===== config.mk =====
export PLATFORM = ihp-sg13g2
export DESIGN_NAME = bitstream_pkt_arbiter_flat
export DESIGN_NICKNAME = d
export VERILOG_FILES = /design/src/rtl/bitstream_pkg.sv /design/src/rtl/bitstream_pkt_arbiter_if.sv /design/src/rtl/bitstream_pkt_arbiter_rr_pick.sv /design/src/rtl/bitstream_pkt_arbiter.sv /design/src/flat_wrapper.sv
export SDC_FILE = /design/constraint.sdc
export NUM_CORES = 1
export LEC_CHECK = 0
export ABC_AREA = 1
export ABC_CLOCK_PERIOD_IN_PS = 1060
export BUFFER_PORTS_ARGS = -buffer_cell sg13g2_buf_2
export CORE_AREA = 25 25 88 91
export CTS_BUF_LIST = sg13g2_buf_4 sg13g2_buf_8
export CTS_CLUSTER_DIAMETER = 40
export DETAILED_ROUTE_END_ITERATION = 10
export DIE_AREA = 0 0 113 116
export GPL_TIMING_DRIVEN = 0
export PLACE_DENSITY = 0.76
export RECOVER_POWER = 100
export REMOVE_ABC_BUFFERS = 1
export SLEW_MARGIN = 20
export SYNTH_ARGS = -nofsm -noshare
export SYNTH_HDL_FRONTEND = slang
export SYNTH_SLANG_ARGS = --single-unit

===== constraint.sdc =====
create_clock -name clk -period 1.06 [get_ports clk]
set_input_delay 0.053 -clock clk [delete_from_list [all_inputs] [get_ports clk]]
set_output_delay 0.053 -clock clk [all_outputs]
set_load 0.05 [all_outputs]

===== src/rtl/bitstream_pkg.sv =====
// Shared types for the bit-stream detector datapath: arbiter FSM states and the beat record.
package bitstream_pkg;

  localparam int MAX_SRC = 16;

  typedef enum logic [0:0] {
    IDLE = 1'b0,
    LOCK = 1'b1
  } arb_state_t;

  typedef struct packed {
    logic sop;
    logic eop;
    logic data;
  } beat_t;

endpackage


===== src/rtl/bitstream_pkt_arbiter_if.sv =====
// Source-side and detector-side stream bundle of the packet arbiter.
interface bitstream_pkt_arbiter_if #(
  parameter int N_SRC = 4,
  parameter int CH_W  = $clog2(N_SRC)
);
  logic [N_SRC-1:0] s_valid;
  logic [N_SRC-1:0] s_sop;
  logic [N_SRC-1:0] s_eop;
  logic [N_SRC-1:0] s_data;
  logic [N_SRC-1:0] s_ready;
  logic             m_ready;
  logic             m_valid;
  logic             m_sop;
  logic             m_eop;
  logic             m_data;
  logic [CH_W-1:0]  m_chan;
  logic             err_orphan;
  logic             err_sop;

  // master: sources plus downstream detector; slave: the arbiter
  modport master (
    output s_valid, s_sop, s_eop, s_data, m_ready,
    input  s_ready, m_valid, m_sop, m_eop, m_data, m_chan, err_orphan, err_sop
  );

  modport slave (
    input  s_valid, s_sop, s_eop, s_data, m_ready,
    output s_ready, m_valid, m_sop, m_eop, m_data, m_chan, err_orphan, err_sop
  );
endinterface


===== src/rtl/bitstream_pkt_arbiter_rr_pick.sv =====
// Round-robin priority search: first set request at or above ptr_i, wrapping modulo N.
module rr_pick #(
  parameter int N = 4,
  parameter int W = $clog2(N)
) (
  input  logic [N-1:0] req_i,
  input  logic [W-1:0] ptr_i,
  output logic [W-1:0] idx_o,
  output logic         found_o
);

  always_comb begin
    logic [W:0] j;
    idx_o   = '0;
    found_o = 1'b0;
    j       = '0;
    for (int k = 0; k < N; k++) begin
      // one spare bit so ptr+k cannot overflow before the wrap
      j = {1'b0, ptr_i} + (W+1)'(k);
      if (j >= (W+1)'(N)) j = j - (W+1)'(N);
      if (!found_o && req_i[j[W-1:0]]) begin
        found_o = 1'b1;
        idx_o   = j[W-1:0];
      end
    end
  end

endmodule


===== src/rtl/bitstream_pkt_arbiter.sv =====
// Packet-locked round-robin arbiter feeding one shared single-bit detector pipeline.
module bitstream_pkt_arbiter
  import bitstream_pkg::*;
#(
  parameter int N_SRC = 4,
  parameter int CH_W  = $clog2(N_SRC)
) (
  input logic                    clk,
  input logic                    reset_n,
  bitstream_pkt_arbiter_if.slave bus
);

  localparam logic [0:0] S_IDLE = IDLE;
  localparam logic [0:0] S_LOCK = LOCK;

  logic [0:0]       state_q, state_d;
  logic [CH_W-1:0]  rr_ptr_q, rr_ptr_d;
  logic [CH_W-1:0]  grant_q, grant_d;
  logic [CH_W-1:0]  chan_q, chan_d;
  beat_t            beat_q, beat_d;
  logic             m_valid_q, m_valid_d;
  logic             first_q, first_d;
  logic             err_orphan_q, err_orphan_d;
  logic             err_sop_q, err_sop_d;

  logic [N_SRC-1:0] s_ready;
  logic [N_SRC-1:0] sop_req;
  logic [CH_W-1:0]  pick_idx;
  logic             pick_found;
  logic             xfer;

  assign sop_req = bus.s_valid & bus.s_sop;

  rr_pick #(.N(N_SRC), .W(CH_W)) u_pick (
    .req_i   (sop_req),
    .ptr_i   (rr_ptr_q),
    .idx_o   (pick_idx),
    .found_o (pick_found)
  );

  // Orphans drain freely in IDLE so a source can never wedge; the winner waits a cycle.
  always_comb begin
    s_ready = '0;
    if (reset_n) begin
      if (state_q == S_IDLE) s_ready = bus.s_valid & ~bus.s_sop;
      else                   s_ready[grant_q] = !m_valid_q || bus.m_ready;
    end
  end

  assign xfer = (state_q == S_LOCK) && bus.s_valid[grant_q] && s_ready[grant_q];

  always_comb begin
    state_d      = state_q;
    rr_ptr_d     = rr_ptr_q;
    grant_d      = grant_q;
    chan_d       = chan_q;
    beat_d       = beat_q;
    m_valid_d    = m_valid_q;
    first_d      = first_q;
    err_orphan_d = 1'b0;
    err_sop_d    = 1'b0;

    if (m_valid_q && bus.m_ready) m_valid_d = 1'b0;

    if (state_q == S_IDLE) begin
      err_orphan_d = |(bus.s_valid & ~bus.s_sop);
      if (pick_found) begin
        grant_d = pick_idx;
        state_d = S_LOCK;
        first_d = 1'b1;
      end
    end else if (xfer) begin
      beat_d.sop = bus.s_sop[grant_q];
      beat_d.eop = bus.s_eop[grant_q];
      beat_d.data = bus.s_data[grant_q];
      chan_d     = grant_q;
      m_valid_d  = 1'b1;
      first_d    = 1'b0;
      // a repeated sop is passed through; only eop releases the lock
      err_sop_d  = bus.s_sop[grant_q] && !first_q;
      if (bus.s_eop[grant_q]) begin
        state_d  = S_IDLE;
        rr_ptr_d = (grant_q == CH_W'(N_SRC-1)) ? '0 : grant_q + CH_W'(1);
      end
    end
  end

  always_ff @(posedge clk) begin
    if (!reset_n) begin
      state_q      <= S_IDLE;
      rr_ptr_q     <= '0;
      grant_q      <= '0;
      chan_q       <= '0;
      beat_q       <= '0;
      m_valid_q    <= 1'b0;
      first_q      <= 1'b0;
      err_orphan_q <= 1'b0;
      err_sop_q    <= 1'b0;
    end else begin
      state_q      <= state_d;
      rr_ptr_q     <= rr_ptr_d;
      grant_q      <= grant_d;
      chan_q       <= chan_d;
      beat_q       <= beat_d;
      m_valid_q    <= m_valid_d;
      first_q      <= first_d;
      err_orphan_q <= err_orphan_d;
      err_sop_q    <= err_sop_d;
    end
  end

  assign bus.s_ready    = s_ready;
  assign bus.m_valid    = m_valid_q;
  assign bus.m_sop      = beat_q.sop;
  assign bus.m_eop      = beat_q.eop;
  assign bus.m_data     = beat_q.data;
  assign bus.m_chan     = chan_q;
  assign bus.err_orphan = err_orphan_q;
  assign bus.err_sop    = err_sop_q;

endmodule


===== src/flat_wrapper.sv =====
// flat-port wrapper written by rule: the top's interface ports become plain ports
module bitstream_pkt_arbiter_flat import bitstream_pkg::*;
#(
  parameter int N_SRC = 4,
  parameter int CH_W  = $clog2(N_SRC)
)
  (clk, reset_n, bus_s_valid, bus_s_sop, bus_s_eop, bus_s_data, bus_m_ready, bus_s_ready, bus_m_valid, bus_m_sop, bus_m_eop, bus_m_data, bus_m_chan, bus_err_orphan, bus_err_sop);
  bitstream_pkt_arbiter_if #(.N_SRC(N_SRC), .CH_W(CH_W)) bus_i ();
  input logic clk;
  input logic reset_n;
  input wire logic [$bits(bus_i.s_valid)-1:0] bus_s_valid;
  input wire logic [$bits(bus_i.s_sop)-1:0] bus_s_sop;
  input wire logic [$bits(bus_i.s_eop)-1:0] bus_s_eop;
  input wire logic [$bits(bus_i.s_data)-1:0] bus_s_data;
  input wire logic [$bits(bus_i.m_ready)-1:0] bus_m_ready;
  output wire logic [$bits(bus_i.s_ready)-1:0] bus_s_ready;
  output wire logic [$bits(bus_i.m_valid)-1:0] bus_m_valid;
  output wire logic [$bits(bus_i.m_sop)-1:0] bus_m_sop;
  output wire logic [$bits(bus_i.m_eop)-1:0] bus_m_eop;
  output wire logic [$bits(bus_i.m_data)-1:0] bus_m_data;
  output wire logic [$bits(bus_i.m_chan)-1:0] bus_m_chan;
  output wire logic [$bits(bus_i.err_orphan)-1:0] bus_err_orphan;
  output wire logic [$bits(bus_i.err_sop)-1:0] bus_err_sop;
  assign bus_i.s_valid = bus_s_valid;
  assign bus_i.s_sop = bus_s_sop;
  assign bus_i.s_eop = bus_s_eop;
  assign bus_i.s_data = bus_s_data;
  assign bus_i.m_ready = bus_m_ready;
  assign bus_s_ready = bus_i.s_ready;
  assign bus_m_valid = bus_i.m_valid;
  assign bus_m_sop = bus_i.m_sop;
  assign bus_m_eop = bus_i.m_eop;
  assign bus_m_data = bus_i.m_data;
  assign bus_m_chan = bus_i.m_chan;
  assign bus_err_orphan = bus_i.err_orphan;
  assign bus_err_sop = bus_i.err_sop;
  bitstream_pkt_arbiter #(.N_SRC(N_SRC), .CH_W(CH_W)) u_core (.clk(clk), .reset_n(reset_n), .bus(bus_i));
endmodule

==> impl_results.md, run 1 <==
- Status: complete, but fails checks
- Failing checks: setup timing
- Crit-path cells: buf_8 -> inv_8 -> nand3_1 -> nand2_1 -> buf_1 -> nand2_1 -> nand2_1 -> nand2_1 -> nand3_1 -> nand2_1 -> a21oi_1
- Max Transition Viols Final: 0
- Core area: 4010 um2
- Crit end category: flip-flop
- Crit path DAT: 1120 ps
- GRT overflow: 0
- 1st-pass router iterations: 4
- Hold Path Sink: u_core.bus.m_valid
- Antenna Cells: 0
- Hold_sp: bus_m_ready
- Final Net Count: 229
- Sequential share of power: 54.4%
- Number of H-tree levels: 1
- Measured slew at the worst slew-check pin: 233 ps
- Post-route ant nets: 0
- Worst r2r dst: u_core.grant_q[0]
- TAP cells: 0
- Hold depth: 4
- Die ar.: 13100 um2
- Finished Layout Cells: 208
- TritonCTS clock tree: done
- Rel. slew slack: 90.7%
- Peak VDD IR: 4050 uV
- Syn. warnings: 1
- CP Class: flip-flop to flip-flop
- P_leak: 0.110 uW
- WL Metal3: 1740 um
- DRT Wirelength: 4740 um
- Most used cell, CP: nand2_1
- DR iter-0 viols: 131
- Die Y: 116 um
- Pins over their fanout limit: 0
- Vias in the first global route: 1108
- Flop-to-flop setup slack: -7 ps
- Hold Slack: 95.8 ps
- Metal2 Routed Length: 2770 um
- CP max FO: 8
- Vias: 1181
- I/O Buffers: 30
- Avg WL per Cell: 22.8 um
- Die Wd: 113 um
- RSZ-0062 raised after global routing: yes
- Clock network power share: 14.6%
- Prevailing post-synth register cell: dfrbpq_1
- Min Tclk post-route: 1070 ps
- Vias per cell: 5.68
- Distinct cells, synth: 26
- Most frequent cells in the layout: nand2_1, buf_1, buf_2, nand3_1, tiehi
- CP top delay family: simple AND/OR/NAND/NOR gates
- Initial Util: 45.1%
- R2R cell count: 11
- Crit path largest cell delay: 210 ps
- Clock buffer depth: 2
- Residual DRC count: 0
- Largest net degree at the start of global routing: 9
- CTS Buf Count: 3
- Yosys reg bits: 14
- Tcrit/Tclk final: 101%
- Net Sw Frac: 28.7%
- Skew-Pair Late Insertion Delay: 180 ps
- Routability cong.: 0.517
- Syn_area_per_cell: 12.7 um2
- CP required: 1110 ps
- Max-cap violations: 0
- CP bufs+invs: 3
- CP Launch Type: flip-flop
- Fin Clk Skew: 4.65 ps
- Placed cells: 185
- Final Hold Fails: 0
- Clock sink total: 14
- Routed length on Metal4: 235 um
- Initial antenna violation count: 0
- Comb pwr share: 31.0%
- Critical-path cell with the highest stage delay: dfrbpq_2
- HPWL after DPL: 3420 um
- Area of the mapped netlist: 1810 um2
- Root Buffer: buf_4
- GRT Util Overall: 4.59%
- Hold Path Class: input pin to flip-flop
- Final worst setup slack: -7.18 ps
- Clock-pin transition on the worst setup and hold timing paths: 50 ps
- Row Count: 17
- Internal: 1060 uW
- Max Clk Rate: 937 MHz
- Syn-to-layout area delta: 37.3%
- # IOs: 31
- Sequential share of the synthesized area: 37.9%
- Commonest non-fill, non-tap cell in the layout: nand2_1
- Layout cell share with drive strength beyond 1: 33.7%
- Final setup fails: 1
- Gate Count Post-Synth: 142
- Sw power: 428 uW
- Fin util: 61.9%
- First-pass GRT wire length: 6830 um
- Power density over cell area: 600 nW/um2
- Worst r2r src: u_core.rr_ptr_q[0]
## area by class of cell
cell class,instances,area (um2)
Sequential cell,14,693
Clock buffer,3,43.5
Inverter,13,103
Tie cell,14,102
Fill cell,221,1530
Timing Repair Buffer,53,486
Multi-Input combinational cell,111,1060
## worst reg2reg max path: cells and delay by family (launching register included)
kind / cells / stage delay, ps
buffers and inverters: 3 / 210
DFF: 1 / 210
AOI/OAI and AO/OA: 1 / 70
and+or+nand+nor: 7 / 450
## kinds of logic (layout without fill, tap and decap cells)
logic type,Yosys count,count (layout),synth area share [%]
AO/OA/AOI/OAI,28,28,15.6
XOR/XNOR,1,1,0.803
buffers and inverters,16,69,7.82
flip-flops,14,14,37.9
other,1,14,0.401
AND/OR/NAND/NOR,82,82,37.4
## power by group through the flow
stage | Clock [uW] | Combinational (uW) | Sequential [uW]
floorplan | 0 | 213 | 845
global placement | 0 | 341 | 818
detailed placement | 0 | 355 | 815
finish | 218 | 462 | 811
global route | 241 | 505 | 813
CTS | 220 | 385 | 812
## sequential cells by signal, indices dropped and copies added (netlist names)
signal / count
u_core.bus.m_valid: 1
u_core.bus.m_data: 1
u_core.bus.m_eop: 1
u_core.state_q: 1
u_core.bus.m_sop: 1
u_core.bus.err_orphan: 1
u_core.grant_q: 2
u_core.rr_ptr_q: 2
u_core.bus.err_sop: 1
u_core.bus.m_chan: 2
u_core.first_q: 1
## synthesized netlist by cell type, types with 2 or more instances
| cell type | n | area share [%] |
|---|---|---|
| nor2_1 | 12 | 4.8 |
| a21oi_1 | 8 | 4.0 |
| a21oi_2 | 2 | 1.6 |
| nor2b_1 | 5 | 2.5 |
| nand3_1 | 14 | 7.0 |
| dfrbpq_1 | 14 | 38 |
| nor2_2 | 4 | 2.4 |
| a22oi_1 | 8 | 4.8 |
| inv_1 | 8 | 2.4 |
| o21ai_1 | 9 | 4.5 |
| inv_2 | 3 | 1.2 |
| nand2_1 | 40 | 16 |
| nor3_1 | 2 | 1.0 |
## what timing repair did
item	CTS	global route
hold buffers	0	0
pin swaps	5	7
endpoints found under the setup margin	12	12
gates resized for setup	14	24
setup buffers	5	16
## worst max-delay path by stage
stage                       startpoint  cells after the start            endpoint  slack (ps)
floorplan           u_core.bus.m_valid                      7      u_core.state_q          -2
CTS                     u_core.state_q                      8  u_core.rr_ptr_q[0]           7
finish              u_core.rr_ptr_q[0]                     11   u_core.grant_q[0]          -7
global route        u_core.rr_ptr_q[0]                     11   u_core.grant_q[0]         -80
global placement     u_core.grant_q[0]                      9  u_core.rr_ptr_q[1]        -130
detailed placement   u_core.grant_q[0]                     11      u_core.state_q        -260
## metal layers
metal   GRT usage (%)  vias to the layer above  part of all wire (%)
Metal2           12.3                      532                    58
Metal4          0.141                        0                   5.0
Metal3           6.49                       44                    37
Metal5              0                        -                     0
Metal1              -                      605                     -
## stage by stage
stage	power (uW)	setup slack (ps)	cell area, um2	setup TNS [ps]
after floorplan	1060	-2.24	1860	-2.39
after global placement	1160	-128	2130	-736
after detailed placement	1170	-263	2150	-1950
after CTS	1420	6.80	2270	0
after global routing	1560	-83.6	2480	-484
final	1490	-7.18	2480	-7.18
Power figures use the tool's default switching activity.
==> run 2: changes to the inputs <==
--- a/config.mk
+++ b/config.mk
@@ -8,16 +8,17 @@
 export ABC_AREA = 1
 export ABC_CLOCK_PERIOD_IN_PS = 1060
 export BUFFER_PORTS_ARGS = -buffer_cell sg13g2_buf_2
-export CORE_AREA = 25 25 88 91
+export CORE_MARGIN = 25
+export CORE_UTILIZATION = 50
 export CTS_BUF_LIST = sg13g2_buf_4 sg13g2_buf_8
 export CTS_CLUSTER_DIAMETER = 40
 export DETAILED_ROUTE_END_ITERATION = 10
-export DIE_AREA = 0 0 113 116
 export GPL_TIMING_DRIVEN = 0
-export PLACE_DENSITY = 0.76
+export PLACE_DENSITY = 0.79
 export RECOVER_POWER = 100
 export REMOVE_ABC_BUFFERS = 1
 export SLEW_MARGIN = 20
 export SYNTH_ARGS = -nofsm -noshare
 export SYNTH_HDL_FRONTEND = slang
+export SYNTH_HIERARCHICAL = 1
 export SYNTH_SLANG_ARGS = --single-unit
==> run 2 against run 1 <==
  * The run still ends with setup timing unresolved
  * Global-route usage rose by 0.43 points
  * Clock skew shrank 1.7 ps
  * Synthesized cell count grew 18%
  * Register-to-register slack lost 40 ps
  * Critical path depth down 1
  * Final area increased by 8.8%
  * Setup slack lost 45 ps
  * Core utilization grew 7.5 points
  * Maximum frequency is 4.0% lower
  * Routed wire length grew 1.8%
  * Power increased by 8.2%
  * Non-clock buffer count increased by 4
  * Largest cell class unchanged
==> impl_results.md, run 2 <==
- Most frequent cells in the layout: nand2_1, buf_1, buf_2, nand2_2, inv_1
- RSZ-0062 raised after global routing: yes
- Tcrit/Tclk final: 105% (+4.2 points)
- Avg WL per Cell: 20.3 um (-11%)
- Commonest non-fill, non-tap cell in the layout: nand2_1
- Prevailing post-synth register cell: dfrbpq_1
- CTS Buf Count: 3 (unchanged)
- Residual DRC count: 0 (unchanged)
- Largest net degree at the start of global routing: 9 (unchanged)
- Flop-to-flop setup slack: -50 ps (-40 ps)
- Placement Cell Area: 2390 um2 (+11%)
- Row Count: 16 (-1)
- Area of the mapped netlist: 2100 um2 (+16%)
- Hold Path Sink: u_core/bus.m_valid
- Min Tclk post-route: 1110 ps (+44.7 ps)
- Power density over cell area: 597 nW/um2 (-0.53%)
- Top cells by area, synth: dfrbpq_1, nand2_1, nand2_2
- Internal: 1130 uW (+6.0%)
- Initial antenna violation count: 0 (unchanged)
- TAP cells: 0 (unchanged)
- Final Net Count: 259 (+13%)
- Core area: 3890 um2 (-3.0%)
- Clock buffer depth: 2 (unchanged)
- Yosys top cell area share: 32.6% (-5.3 points)
- CP bufs+invs: 4 (+1)
- Routability cong.: 0.465 (-10%)
- CP required: 1130 ps (+20 ps)
- Yosys reg bits: 14 (unchanged)
- GRT overflow: 0 (unchanged)
- Max Transition Viols Final: 0 (unchanged)
- Final Cell Area: 2700 um2 (+8.8%)
- Vias: 1295 (+9.7%)
- Die Y: 115 um (-0.97%)
- Area occupied by multi-input gates: 1200 um2 (+14%)
- Comb pwr share: 35.4% (+4.4 points)
- Fin Clk Skew: 3.00 ps (-1.65 ps)
- HPWL after DPL: 3580 um (+4.8%)
- Final Hold Fails: 0 (unchanged)
- Crit path DAT: 1180 ps (+60 ps)
- Status: complete, but fails checks
- Max-cap violations: 0 (unchanged)
- Syn_area_per_cell: 12.6 um2 (-1.1%)
- Post-route ant nets: 0 (unchanged)
- Count leader, synth: nand2_1
- Pins over their fanout limit: 0 (unchanged)
- CP max FO: 5 (-3)
- CP Launch Type: flip-flop
- CP top delay family: buffers and inverters
- Sequential share of power: 51.8% (-2.6 points)
- Crit-path cells: buf_2 -> nor2_2 -> buf_2 -> a22oi_1 -> nand2_2 -> nand3_1 -> buf_4 -> buf_1 -> nand2_2 -> nand2_1
- Clock sink total: 14 (unchanged)
- Critical-path cell with the highest stage delay: dfrbpq_2
- Final setup fails: 9 (+8)
- Synth area leader: dfrbpq_1
- Final worst setup slack: -51.9 ps (-44.7 ps)
- Syn-to-layout area delta: 28.4%
- TritonCTS clock tree: done
- # IOs: 31 (unchanged)
- Distinct cells, synth: 24 (-7.7%)
- Vias per cell: 5.44 (-4.2%)
- Gate Count Post-Synth: 167 (+18%)
- Worst r2r dst: u_core/state_q
- Clock network power share: 12.8% (-1.8 points)
- Antenna Cells: 0 (unchanged)
- Commonest cells post-synth: nand2_1, inv_1, nor2_1
- Syn. warnings: 5 (+4)
- Die ar.: 13200 um2 (+0.68%)
- Vias in the first global route: 1214 (+9.6%)
- Sequential share of the synthesized area: 32.6% (-5.3 points)
- CP Class: flip-flop to flip-flop
- Net Sw Frac: 30.2% (+1.5 points)
- Hold_sp: bus_m_ready
- Pre-CTS WS: -179 ps (+83.5 ps)
- Clock-pin transition on the worst setup and hold timing paths: 50 ps (about the same)
- DRT Wirelength: 4830 um (+1.8%)
- Hold Path Class: input pin to flip-flop
- Crit path largest cell delay: 220 ps (about the same)
- Max Clk Rate: 899 MHz (-4.0%)
- P_leak: 0.0869 uW (-21%)
- Peak VDD IR: 3700 uV (-8.6%)
- Number of H-tree levels: 1 (unchanged)
- First-pass GRT wire length: 7350 um (+7.6%)
- Measured slew at the worst slew-check pin: 225 ps (-7.34 ps)
- Skew-Pair Late Insertion Delay: 170 ps (about the same)
- Root Buffer: buf_4
- Fill count: 216 (-2.3%)
- Hold depth: 4 (unchanged)
- Crit end category: flip-flop
- DR iter-0 viols: 123 (-6.1%)
- Sw power: 486 uW (+14%)
- Initial Util: 54.1% (+9.0 points)
- GRT Util Overall: 5.01% (+0.43 points)
- Rel. slew slack: 91.0% (+0.29 points)
- R2R cell count: 10 (-1)
- Worst r2r src: u_core/grant_q[1]
- Layout cell share with drive strength beyond 1: 33.2% (-0.46 points)
- Reg area: 695 um2 (+0.26%)
- Failing checks: setup timing
- Die Wd: 115 um (+1.7%)
- 1st-pass router iterations: 4 (unchanged)
- I/O Buffers: 30 (unchanged)
-- run 2: kinds of logic (layout without fill, tap and decap cells) --
group	after synthesis	in the layout	share of synthesized area, %
xor+xnor	2	2	1.38
flops	14	14	32.6
compound gates	27	27	12.9
buf+inv	25	83	11.6
other cells	1	14	0.345
simple gates	98	98	41.1
-- run 2: worst min-delay path, stage by stage --
cell and delay, ps:
buf_2 50, inv_1 30, nand2_2 40, a21oi_1 60
-- run 2: worst max-delay path by stage --
stage,from,end,cells after the start
floorplan,u_core/bus.m_valid,u_core/bus.m_data,9
global placement,u_core/grant_q[0],u_core/rr_ptr_q[0],7
detailed placement,u_core/rr_ptr_q[0],u_core/grant_q[1],9
CTS,u_core/grant_q[1],u_core/rr_ptr_q[1],9
global route,u_core/grant_q[1],u_core/state_q,9
finish,u_core/grant_q[1],u_core/state_q,10
-- run 2: repair_timing --
item,4_1_cts,5_1_grt
gates resized for setup,13,13
hold buffers,0,0
pin swaps,8,9
setup endpoints to repair,13,16
setup buffers,20,7
-- run 2: cell type report --
| type | instances | share of cell area (%) |
|---|---|---|
| sequential | 14 | 25.7 |
| clock buffer | 3 | 1.61 |
| timing repair buffer | 57 | 18.3 |
| inverter | 23 | 6.11 |
| tie | 14 | 3.76 |
| multi-input combinational | 127 | 44.5 |
-- run 2: per-layer routing --
layer | up-vias | part of all wire [%] | wire length (um) | global-route usage, %
Metal1 | 675 | - | - | -
Metal5 | - | 0 | 0 | 0
Metal2 | 571 | 63 | 3040 | 14.8
Metal3 | 49 | 33 | 1580 | 6.30
Metal4 | 0 | 4.4 | 211 | 0
-- run 2: power groups by stage --
stage	logic, uW	clock network (uW)	registers [uW]
floorplan	302	0	868
global placement	444	0	837
detailed placement	460	0	835
CTS	534	207	830
global route	624	231	838
finish	571	207	835
-- run 2: through the flow --
step           cells  util, %  power (uW)  hold slack [ps]  setup TNS [ps]
2_1_floorplan    178        -        1170              136           -30.7
3_3_place_gp     208     61.2        1280              243            -737
3_5_place_dp     209     61.4        1290              249           -1180
4_1_cts          232     67.5        1570             99.5           -10.7
5_1_grt          238     69.4        1690             96.9           -1330
6_report         238     69.4        1610             99.8            -273
==> run 3: changes to the inputs <==
--- a/config.mk
+++ b/config.mk
@@ -14,6 +14,7 @@
 export CTS_CLUSTER_DIAMETER = 40
 export DETAILED_ROUTE_END_ITERATION = 10
 export GPL_TIMING_DRIVEN = 0
+export MAX_ROUTING_LAYER = Metal4
 export PLACE_DENSITY = 0.79
 export RECOVER_POWER = 100
 export REMOVE_ABC_BUFFERS = 1
==> run 3 against run 2 <==
  * The run still ends with setup timing unresolved
  * Register-to-register slack hardly changed
  * Sequential share of layout area stayed put
  * Final cell count is the same
  * Hold slack barely moved
  * Core utilization unchanged
  * Power about the same
  * Setup slack better by 2.0 ps
  * Clock-buffer cell count stayed put
  * Global-route usage grew 2.0 points
  * Die area is the same
  * Critical path depth unchanged
  * Maximum frequency increased by 0.18%
  * Largest power group unchanged
==> impl_results.md, run 3 (synthesized netlist as in run 2, its figures left out) <==
- WL Metal3: 1580 um (-0.13%)
- Metal2 Routed Length: 3050 um (+0.33%)
- Initial Util: 54.1% (unchanged)
- Core area: 3890 um2 (unchanged)
- CP Launch Type: flip-flop
- Crit path from: u_core/grant_q[1]
- Clock sink total: 14 (unchanged)
- CP required: 1130 ps (about the same)
- Row Count: 16 (unchanged)
- Skew-Pair Late Insertion Delay: 170 ps (about the same)
- Routed length on Metal4: 180 um (-15%)
- DR iter-0 viols: 135 (+9.8%)
- R2R cell count: 10 (unchanged)
- Die Wd: 115 um (unchanged)
- Clock-pin transition on the worst setup and hold timing paths: 50 ps (about the same)
- Final Hold Fails: 0 (unchanged)
- Final worst setup slack: -49.8 ps (+2.05 ps)
- Post-route ant nets: 0 (unchanged)
- Hold Path Class: input pin to flip-flop
- GRT Util Overall: 6.98% (+2.0 points)
- CP max FO: 5 (unchanged)
- Peak VDD IR: 3700 uV (about the same)
- P_leak: 0.0869 uW (unchanged)
- I/O Buffers: 30 (unchanged)
- TAP cells: 0 (unchanged)
- Final Net Count: 259 (unchanged)
- Hold_sp: bus_m_ready
- Worst r2r src: u_core/grant_q[1]
- Flop-to-flop setup slack: -50 ps (about the same)
- Measured slew at the worst slew-check pin: 225 ps (unchanged)
- Most frequent cells in the layout: nand2_1, buf_1, buf_2, nand2_2, inv_1
- Vias: 1282 (-1.0%)
- Hold Path Sink: u_core/bus.m_valid
- 1st-pass router iterations: 4 (unchanged)
- Fin Clk Skew: 2.48 ps (-0.517 ps)
- Worst r2r dst: u_core/state_q
- Avg WL per Cell: 20.2 um (-0.48%)
- Max-cap violations: 0 (unchanged)
- Hold-fix buffers, CTS: 0 (unchanged)
- Final setup fails: 9 (unchanged)
- CP Class: flip-flop to flip-flop
- Status: complete, but fails checks
- First-pass GRT wire length: 7360 um (about the same)
- Failing checks: setup timing
- Commonest non-fill, non-tap cell in the layout: nand2_1
- Pins over their fanout limit: 0 (unchanged)
- Number of H-tree levels: 1 (unchanged)
- Hold Slack: 99.4 ps (-0.375 ps)
- Min Tclk post-route: 1110 ps (-2.05 ps)
- HPWL after DPL: 3580 um (unchanged)
- DRT Wirelength: 4800 um (-0.48%)
- Root Buffer: buf_4
- Vias per cell: 5.39 (-1.0%)
- Antenna Cells: 0 (unchanged)
- TNS Setup: -259 ps (+13.9 ps)
- Routability cong.: 0.569 (+22%)
- Clock buffer depth: 2 (unchanged)
- Layout cell share with drive strength beyond 1: 33.2% (unchanged)
- Syn-to-layout area delta: 28.4% (unchanged)
- # IOs: 31 (unchanged)
- Finished Layout Cells: 238 (unchanged)
- Die Y: 115 um (unchanged)
- Crit end category: flip-flop
- Residual DRC count: 0 (unchanged)
- CTS Buf Count: 3 (unchanged)
- Rel. slew slack: 91.0% (unchanged)
- Pre-CTS WS: -179 ps (unchanged)
- Crit path DAT: 1180 ps (about the same)
- Die ar.: 13200 um2 (unchanged)
- Placed cells: 209 (unchanged)
- Max Transition Viols Final: 0 (unchanged)
- Max Clk Rate: 901 MHz (+0.18%)
- Tcrit/Tclk final: 105% (-0.19 points)
- RSZ-0062 raised after global routing: yes
- Hold depth: 4 (unchanged)
- Initial antenna violation count: 0 (unchanged)
- Vias in the first global route: 1224 (+0.82%)
- TritonCTS clock tree: done
- Fin util: 69.4% (unchanged)
- GRT overflow: 0 (unchanged)
- Power density over cell area: 596 nW/um2 (about the same)
- Fill count: 216 (unchanged)
- Largest net degree at the start of global routing: 9 (unchanged)
run 3: cell counts in the layout (fill, tap and decap cells not counted):
Identical to the previous run, type by type.
run 3: worst max path at each step:
| stage | cells after the start | end |
|---|---|---|
| 2_1_floorplan | 9 | u_core/bus.m_data |
| 3_3_place_gp | 7 | u_core/rr_ptr_q[0] |
| 3_5_place_dp | 9 | u_core/grant_q[1] |
| 4_1_cts | 9 | u_core/rr_ptr_q[1] |
| 5_1_grt | 9 | u_core/state_q |
| 6_report | 10 | u_core/state_q |
run 3: final cells by class:
class	count	area (um2)	share of cell area, %
clock buffer	3	43.5	1.61
tie	14	102	3.76
sequential	14	695	25.7
inverter	23	165	6.11
timing repair buffer	57	494	18.3
multi-input combinational	127	1200	44.5
run 3: power by group:
| group | internal (uW) | switching, uW | total [uW] |
|---|---|---|---|
| sequential | 798 | 36.3 | 834 |
| clock | 104 | 102 | 206 |
| combinational | 224 | 346 | 571 |
run 3: through the flow:
step / cell area (um2) / power [uW]
after global placement: 2380 / 1280
after CTS: 2630 / 1570
after global routing: 2700 / 1690
final: 2700 / 1610
after detailed placement: 2390 / 1290
after floorplan: 2110 / 1170
run 3: timing repair:
| action | CTS | global route |
|---|---|---|
| setup buffers | 20 | 7 |
| pin swaps | 8 | 9 |
| gates resized for setup | 13 | 13 |
| setup endpoints to repair | 13 | 16 |
run 3: layer usage:
metal | track usage, % | up-vias | part of all wire [%]
Metal1 | - | 675 | -
Metal2 | 14.9 | 570 | 63
Metal3 | 6.27 | 37 | 33
Metal4 | 0 | 0 | 3.7
Metal5 | - | - | 0
run 3: critical path: stages (launching register included):
cell      delay [ps]
dfrbpq_2         220
buf_2             90
nor2_2           110
buf_2            110
a22oi_1           70
nand2_2           60
nand3_1           90
buf_4            110
buf_1             80
nand2_2           30
nand2_1           40
